===== config.mk =====
export PLATFORM = ihp-sg13g2
export DESIGN_NAME = deskew_collector_flat
export DESIGN_NICKNAME = d
export VERILOG_FILES = /design/src/rtl/deskew_collector_if.sv /design/src/rtl/deskew_collector.sv /design/src/flat_wrapper.sv
export SDC_FILE = /design/constraint.sdc
export NUM_CORES = 1
export LEC_CHECK = 0
export ABC_AREA = 1
export CAP_MARGIN = 40
export CORE_ASPECT_RATIO = 1.2
export CORE_MARGIN = 20
export CORE_UTILIZATION = 45
export DETAILED_ROUTE_END_ITERATION = 10
export DONT_BUFFER_PORTS = 1
export PLACE_DENSITY = 0.61
export SYNTH_ARGS = -nofsm -noshare
export SYNTH_HDL_FRONTEND = slang
export SYNTH_SLANG_ARGS = --single-unit

===== constraint.sdc =====
create_clock -name clk -period 1.95 [get_ports clk]
set_clock_uncertainty 0.2 [all_clocks]
set_input_delay 0.2925 -clock clk [delete_from_list [all_inputs] [get_ports clk]]
set_output_delay 0.2925 -clock clk [all_outputs]
set_load 0.02 [all_outputs]

===== src/rtl/deskew_collector_if.sv =====
// deskew_collector_if: skewed-lane input and aligned-row output bundle for deskew_collector.
interface deskew_collector_if #(
   parameter int BITS = 8,
   parameter int DIM = 8,
   parameter int ROWBITS = $clog2(DIM)
);
   logic en;
   logic signed [BITS-1:0] Din [DIM];
   logic signed [BITS-1:0] Dout [DIM];
   logic Dvalid;
   logic [ROWBITS-1:0] Drow;
   logic done;
   modport master (output en, Din, input Dout, Dvalid, Drow, done);
   modport slave (input en, Din, output Dout, Dvalid, Drow, done);
endinterface


===== src/rtl/deskew_collector.sv =====
// deskew_collector: realigns a skewed wavefront (lane i lagging by i) into whole rows.
// DESKEW_ZERO_FILL_EN: force Dout to zero whenever Dvalid would be 0.
module deskew_collector #(
   parameter int BITS = 8,
   parameter int DIM = 8,
   parameter int ROWBITS = $clog2(DIM)
) (
   input logic clk,
   input logic rst_n,
   deskew_collector_if.slave d
);
   localparam int KBITS = $clog2(2*DIM-1);
   localparam logic [KBITS-1:0] KFIRST = KBITS'(DIM-1);
   localparam logic [KBITS-1:0] KLAST = KBITS'(2*DIM-2);
   logic [KBITS-1:0] k, k_nxt;
   logic [DIM-1:0][BITS-1:0] tap;
   logic signed [BITS-1:0] dout_nxt [DIM];
   logic valid_nxt, done_nxt;
   logic [ROWBITS-1:0] row_nxt;
   // lane i is delayed DIM-1-i edges so every lane of a row reaches the output register together
   for (genvar i = 0; i < DIM; i++) begin : g_lane
      if (i < DIM-1) begin : g_dl
         logic signed [BITS-1:0] sr [DIM-1-i];
         always_ff @(posedge clk)
            if (!rst_n) sr <= '{default: '0};
            else if (d.en) begin
               sr[0] <= d.Din[i];
               for (int j = 1; j < DIM-1-i; j++) sr[j] <= sr[j-1];
            end
         assign tap[i] = sr[DIM-2-i];
      end else begin : g_pass
         assign tap[i] = d.Din[i];
      end
   end
   always_ff @(posedge clk)
      if (!rst_n) begin
         k <= '0;
         d.Dout <= '{default: '0};
         d.Dvalid <= 1'b0;
         d.Drow <= '0;
         d.done <= 1'b0;
      end else if (d.en) begin
         k <= k_nxt;
         d.Dout <= dout_nxt;
         d.Dvalid <= valid_nxt;
         d.Drow <= row_nxt;
         d.done <= done_nxt;
      end
   always_comb k_nxt = (k == KLAST) ? '0 : k + 1'b1;
   always_comb begin
      valid_nxt = k >= KFIRST;
      row_nxt = valid_nxt ? ROWBITS'(k - KFIRST) : '0;
      done_nxt = k == KLAST;
      for (int j = 0; j < DIM; j++) begin
`ifdef DESKEW_ZERO_FILL_EN
         dout_nxt[j] = valid_nxt ? $signed(tap[j]) : '0;
`else
         dout_nxt[j] = $signed(tap[j]);
`endif
      end
   end
endmodule


===== src/flat_wrapper.sv =====
// flat-port wrapper written by rule: the top's interface ports become plain ports
module deskew_collector_flat 
#(
   parameter int BITS = 8,
   parameter int DIM = 8,
   parameter int ROWBITS = $clog2(DIM)
)
  (clk, rst_n, d_en, d_Din, d_Dout, d_Dvalid, d_Drow, d_done);
  deskew_collector_if #(.BITS(BITS), .DIM(DIM), .ROWBITS(ROWBITS)) d_i ();
  input logic clk;
  input logic rst_n;
  input wire logic [$bits(d_i.en)-1:0] d_en;
  input wire logic [$bits(d_i.Din)-1:0] d_Din;
  output wire logic [$bits(d_i.Dout)-1:0] d_Dout;
  output wire logic [$bits(d_i.Dvalid)-1:0] d_Dvalid;
  output wire logic [$bits(d_i.Drow)-1:0] d_Drow;
  output wire logic [$bits(d_i.done)-1:0] d_done;
  assign d_i.en = d_en;
  assign d_i.Din = {>>{d_Din}};
  assign d_Dout = {>>{d_i.Dout}};
  assign d_Dvalid = d_i.Dvalid;
  assign d_Drow = d_i.Drow;
  assign d_done = d_i.done;
  deskew_collector #(.BITS(BITS), .DIM(DIM), .ROWBITS(ROWBITS)) u_core (.clk(clk), .rst_n(rst_n), .d(d_i));
endmodule

==> results of run 1 <==
## worst paths after layout
| check | start | endpoint | slack [ps] | cells after the start |
|---|---|---|---|---|
| hold / removal | d_en | u_core.d.Dout[4] | -90 | 1 |
| setup / recovery | rst_n | u_core.dout_nxt[23] | 550 | 6 |
| hold reg to reg | u_core.g_lane[3].g_dl.sr[23] | u_core.g_lane[3].g_dl.sr[15] | 80 | 2 |
| setup reg to reg | u_core.d.Dout[7] | u_core.d.Dout[7] | 860 | 3 |
## cells in the mapped netlist (6+ instances only)
| cell type | count |
|---|---|
| dfrbpq_1 | 297 |
| a21oi_1 | 294 |
| o21ai_1 | 291 |
| inv_1 | 167 |
| buf_8 | 44 |
| buf_2 | 25 |
| buf_4 | 15 |
| buf_16 | 14 |
| nand2_1 | 12 |
| nor2_1 | 6 |
## final cells by class
class	instances	area, sq um	area share
sequential	297	14500	0.539
multi-input combinational	610	5520	0.204
clock buffer	50	2070	0.0767
clock inverter	1	5.44	0.000202
tie	297	2160	0.0798
inverter	168	943	0.0349
timing repair buffer	140	1760	0.0651
## power by group through the flow
stage,combinational [W],clock (W),sequential (W)
after floorplan,0.000578,0,0.00886
after global placement,0.000400,0,0.00890
after detailed placement,0.000414,0,0.00890
after CTS,0.000532,0.00522,0.00884
after global routing,0.000642,0.00543,0.00886
final,0.000533,0.00511,0.00884
## kinds of logic (layout without fill, tap and decap cells)
family,after synthesis,count (layout),synth area share
buf+inv,266,359,0.132
xor+xnor,2,2,0.00125
compound gates,586,586,0.230
other cells,1,297,0.000314
simple gates,22,22,0.00745
flops,297,297,0.629
## per-stage QoR
| step | util | total power (W) | cell area (sq um) | cells | hold slack (ps) |
|---|---|---|---|---|---|
| floorplan | - | 0.00944 | 25300 | 1470 | 68.3 |
| global placement | 0.465 | 0.00930 | 23600 | 1427 | 78.9 |
| detailed placement | 0.465 | 0.00932 | 23600 | 1428 | 83.2 |
| CTS | 0.531 | 0.0146 | 27000 | 1557 | 1.57 |
| global route | 0.532 | 0.0149 | 27000 | 1563 | 38.0 |
| finish | 0.532 | 0.0145 | 27000 | 1563 | -92.8 |
## flip-flops by register name (all words and copies together), names as in the netlist
signal / flops
u_core.d.Dout: 64
u_core.d.done: 1
u_core.k: 4
u_core.g_lane.g_dl.sr: 176
u_core.d.Drow: 3
u_core.dout_nxt: 48
u_core.d.Dvalid: 1
## per-layer routing
layer   part of all wire  vias up  global-route usage  wire (um)
Metal5          0.000088        -                   0          3
Metal3              0.42       44              0.0947      14200
Metal1                 -     4675                   -          -
Metal2              0.58     3573               0.164      19700
Metal4            0.0036        2                   0        124
## repair_timing
item | in CTS | in global routing
hold buffers | 78 | 0
hold endpoints to repair | 87 | 0
setup endpoints to repair | 0 | 8
resized for setup | 0 | 4
==> flow_summary.ini, run 1 <==
[critical_path]
critical_path.max_stage_delay_ps = 360
worstPathMaxFanout = 278
critPathMostFrequentCell = buf_1
cp_top_family = buffers and inverters
end_kind = flop
start_kind = input port
path_buf_inv = 4
path_class = input port to flop
cpMaxStageDelayCell = dlygate4sd3_1
arrival_ps = 1370
required_ps = 1920
cp_cell_sequence = dlygate4sd3_1, buf_1, buf_1, buf_1, o21ai_1, a21oi_1

[finish]
layout.nets = 1628
syn_to_final_growth_pct = 16.7
layout-drive-gt1-share = 0.0403
fillers = 2732
mostFrequentLayoutCells = 297 x dfrbpq_1, 297 x tiehi, 294 x a21oi_1
antenna_cells = 0

[yosys]
ys_seq_area_frac = 0.629
ys_ff_latch = 297
syn_area_per_cell_sq_um = 19.7
yosys.area.top_type_share = 0.629
yosysTopAreaCell = dfrbpq_1
ys_top_cells_by_area = dfrbpq_1 63%, a21oi_1 12%, o21ai_1 11%
syn_inst = 1174
ys_types = 19
synth-main-ff-cell = dfrbpq_1
yosysWarnings = 1
syn_area_sq_mm = 0.0231

[route]
vias = 8294
viasPerCell = 5.31
ant_nets = 0
wl_per_cell_um = 21.8
firstDrtPassIters = 4
wl_um = 34100
first_iter_violations = 276
drc_errors = 0

[cts]
clk_latency_ps = 310
cts_tree = done
clock-root-buffer = buf_8
cts.sinks = 297
cts_buffers = 47
clk_pin_slew_ps = 20
htree_levels = 3
cts_buffer_depth = 3
cts_post_setup_buffers_inserted = 0

[timing]
setup_ws_ps = 549
drv_fanout = 0
rsz0062_at_grt = no
hold_viol_final = 153
fmax_mhz = 714
setup-tns-final_ps = 0
worstMarginPinSlew_ps = 387
setup_violations = 0
slew_headroom = 0.846
whs_ps = -92.8
finalCriticalPeriod_ps = 1400
drv_slew = 0
fin_crit_sh = 0.719

[placed_design]
gp_congestion = 0.501
dp_hpwl_um = 21100
port_buffers = 0
dp_slack_ps = 426

[power]
power.static_leakage_nw = 1650
p_sw_w = 0.00219
pwr-share-clk = 0.353
power.internal_w = 0.0123
power_density_mw_per_mm2 = 536
vdd_drop_max_v = 0.00826
combPwrFrac = 0.037
pwr-share-seq = 0.610
p_sw_frac = 0.151

[grt]
grt_use_total = 0.0628
antenna_found_initial = 0
grt_pass1_vias = 8763
gr-total-overflow = 0
grt_max_degree = 320
grt_pass1_wl_um = 55300

[floorplanning]
die_y_um = 288
ios = 136
core.rowCount = 65
well_tap_count = 0
die_area_sq_mm = 0.0712
initial_core_util = 0.456
die_x_um = 247
core_sq_mm = 0.0507

[status]
run_status = complete, but fails checks
failed_checks = negative hold slack

[job]
max_cap_violations = 0

[min_path]
min_path_type = input port to flop
Note: power is estimated with default switching activity, not from simulation.
==> run 2: changes to the inputs <==
==> constraint.sdc (replaced) <==
create_clock -name clk -period 1.37 [get_ports clk]
set_clock_uncertainty 0.2 [all_clocks]
set_input_delay 0.2055 -clock clk [delete_from_list [all_inputs] [get_ports clk]]
set_output_delay 0.2055 -clock clk [all_outputs]
set_load 0.02 [all_outputs]
==> flow_summary.ini, run 2 (synthesis results as in run 1) <==
[status]
run_status = complete, but fails checks
failed_checks = negative hold slack

[grt]
grt_use_total = 0.0682
gr-total-overflow = 0
grt_pass1_wl_um = 59500
antenna_found_initial = 0
grt_pass1_vias = 9308
grt_max_degree = 308

[critical_path]
cp_cell_sequence = nand2_1, inv_1, a21oi_1, a21oi_1, dlygate4sd3_1
worstPathMaxFanout = 5
critPathMostFrequentCell = a21oi_1
worstReg2RegEnd = u_core.d.Dvalid
r2r-start = u_core.k[1]
crit_end = u_core.d.Dvalid
cpMaxStageDelayCell = dlygate4sd3_1
r2r_setup_slack_ps = 150
cp-startpoint = u_core.k[1]
path_class = flop to flop
required_ps = 1360
cp.depth = 5
path_buf_inv = 2
critical_path.max_stage_delay_ps = 370
cp_top_family = buffers and inverters
end_kind = flop
start_kind = flop
r2r_cells = 5
arrival_ps = 1210

[timing]
whs_ps = -150
finalCriticalPeriod_ps = 1220
drv_slew = 0
setup_ws_ps = 151
hold_viol_final = 151
slew_headroom = 0.863
fmax_mhz = 820
rsz0062_at_grt = yes
setup-tns-final_ps = 0
worstMarginPinSlew_ps = 343
drv_fanout = 0
setup_violations = 0
fin_crit_sh = 0.890

[finish]
fillers = 2597
antenna_cells = 0
largest_register_ff_count = 176
mostFrequentLayoutCells = 297 x dfrbpq_1, 297 x tiehi, 293 x a21oi_1
layout-drive-gt1-share = 0.0523
regMostFlops = u_core.g_lane.g_dl.sr
layout.nets = 1748
final_cell_area_sq_mm = 0.0292
syn_to_final_growth_pct = 26.1
register_area_sq_mm = 0.0145
multi_input_area_sq_mm = 0.00552
layoutNonFillerInstCount = 1683

[cts]
cts_buffer_depth = 3
cts_buffers = 47
cts_tree = done
cts.sinks = 297
clk_latency_ps = 300
clk_pin_slew_ps = 30
htree_levels = 3
clock-root-buffer = buf_8

[floorplanning]
die_x_um = 247
die_area_sq_mm = 0.0712
core_sq_mm = 0.0507
well_tap_count = 0
ios = 136
die_y_um = 288
core.rowCount = 65
initial_core_util = 0.456

[placed_design]
dp_cells = 1431
port_buffers = 0
dp_hpwl_um = 21000
place_area_sq_mm = 0.0238
gp_congestion = 0.502
dp_slack_ps = -87.2

[route]
metal3RoutedLength_um = 15100
wl_per_cell_um = 22.0
drc_errors = 0
viasPerCell = 5.22
wl_metal2_um = 21500
firstDrtPassIters = 4
vias = 8781
wl_um = 37100
wl_metal4_um = 488
first_iter_violations = 432
ant_nets = 0

[power]
power_density_mw_per_mm2 = 719
power.static_leakage_nw = 1560
power_w = 0.0210
vdd_drop_max_v = 0.00902

[job]
max_cap_violations = 0

[min_path]
min_path_type = input port to flop
## run 2: power breakdown
| group | internal (W) | switching, W |
|---|---|---|
| Sequential | 0.0124 | 0.000222 |
| Combinational | 0.000585 | 0.000482 |
| Clock | 0.00482 | 0.00250 |
## run 2: worst min path at each step
stage,startpoint,to,cells after the start
floorplan,u_core.g_lane[0].g_dl.sr[12],u_core.dout_nxt[60],2
global placement,u_core.g_lane[5].g_dl.sr[11],u_core.dout_nxt[19],2
detailed placement,u_core.g_lane[1].g_dl.sr[39],u_core.g_lane[1].g_dl.sr[31],2
CTS,rst_n,u_core.d.Dout[17],2
global route,d_en,u_core.g_lane[0].g_dl.sr[31],1
finish,d_en,u_core.g_lane[0].g_dl.sr[31],1
## run 2: repair_timing
action	in CTS	in global routing
setup buffers	0	3
hold endpoints to repair	187	5
endpoints found under the setup margin	0	60
gates resized for setup	0	19
hold buffers	214	1
## run 2: through the flow
| stage | util | hold WS (ps) |
|---|---|---|
| floorplan | - | 68.3 |
| global placement | 0.469 | 78.3 |
| detailed placement | 0.470 | 83.5 |
| CTS | 0.579 | -46.4 |
| global route | 0.575 | -2.72 |
| finish | 0.575 | -150 |
## run 2: layout make-up
type                    count  area share
inverters                 168      0.0324
clock buffers              50      0.0710
tie cells                 297      0.0739
clock inverters             1    0.000187
multi-input cells         610       0.189
flip-flops and latches    297       0.499
repair buffers            260       0.134
## run 2: metal layers
metal,up-vias,global-route usage,part of all wire
Metal1,4909,-,-
Metal2,3814,0.181,0.58
Metal3,58,0.101,0.41
Metal4,0,0,0.013
Metal5,-,0,0
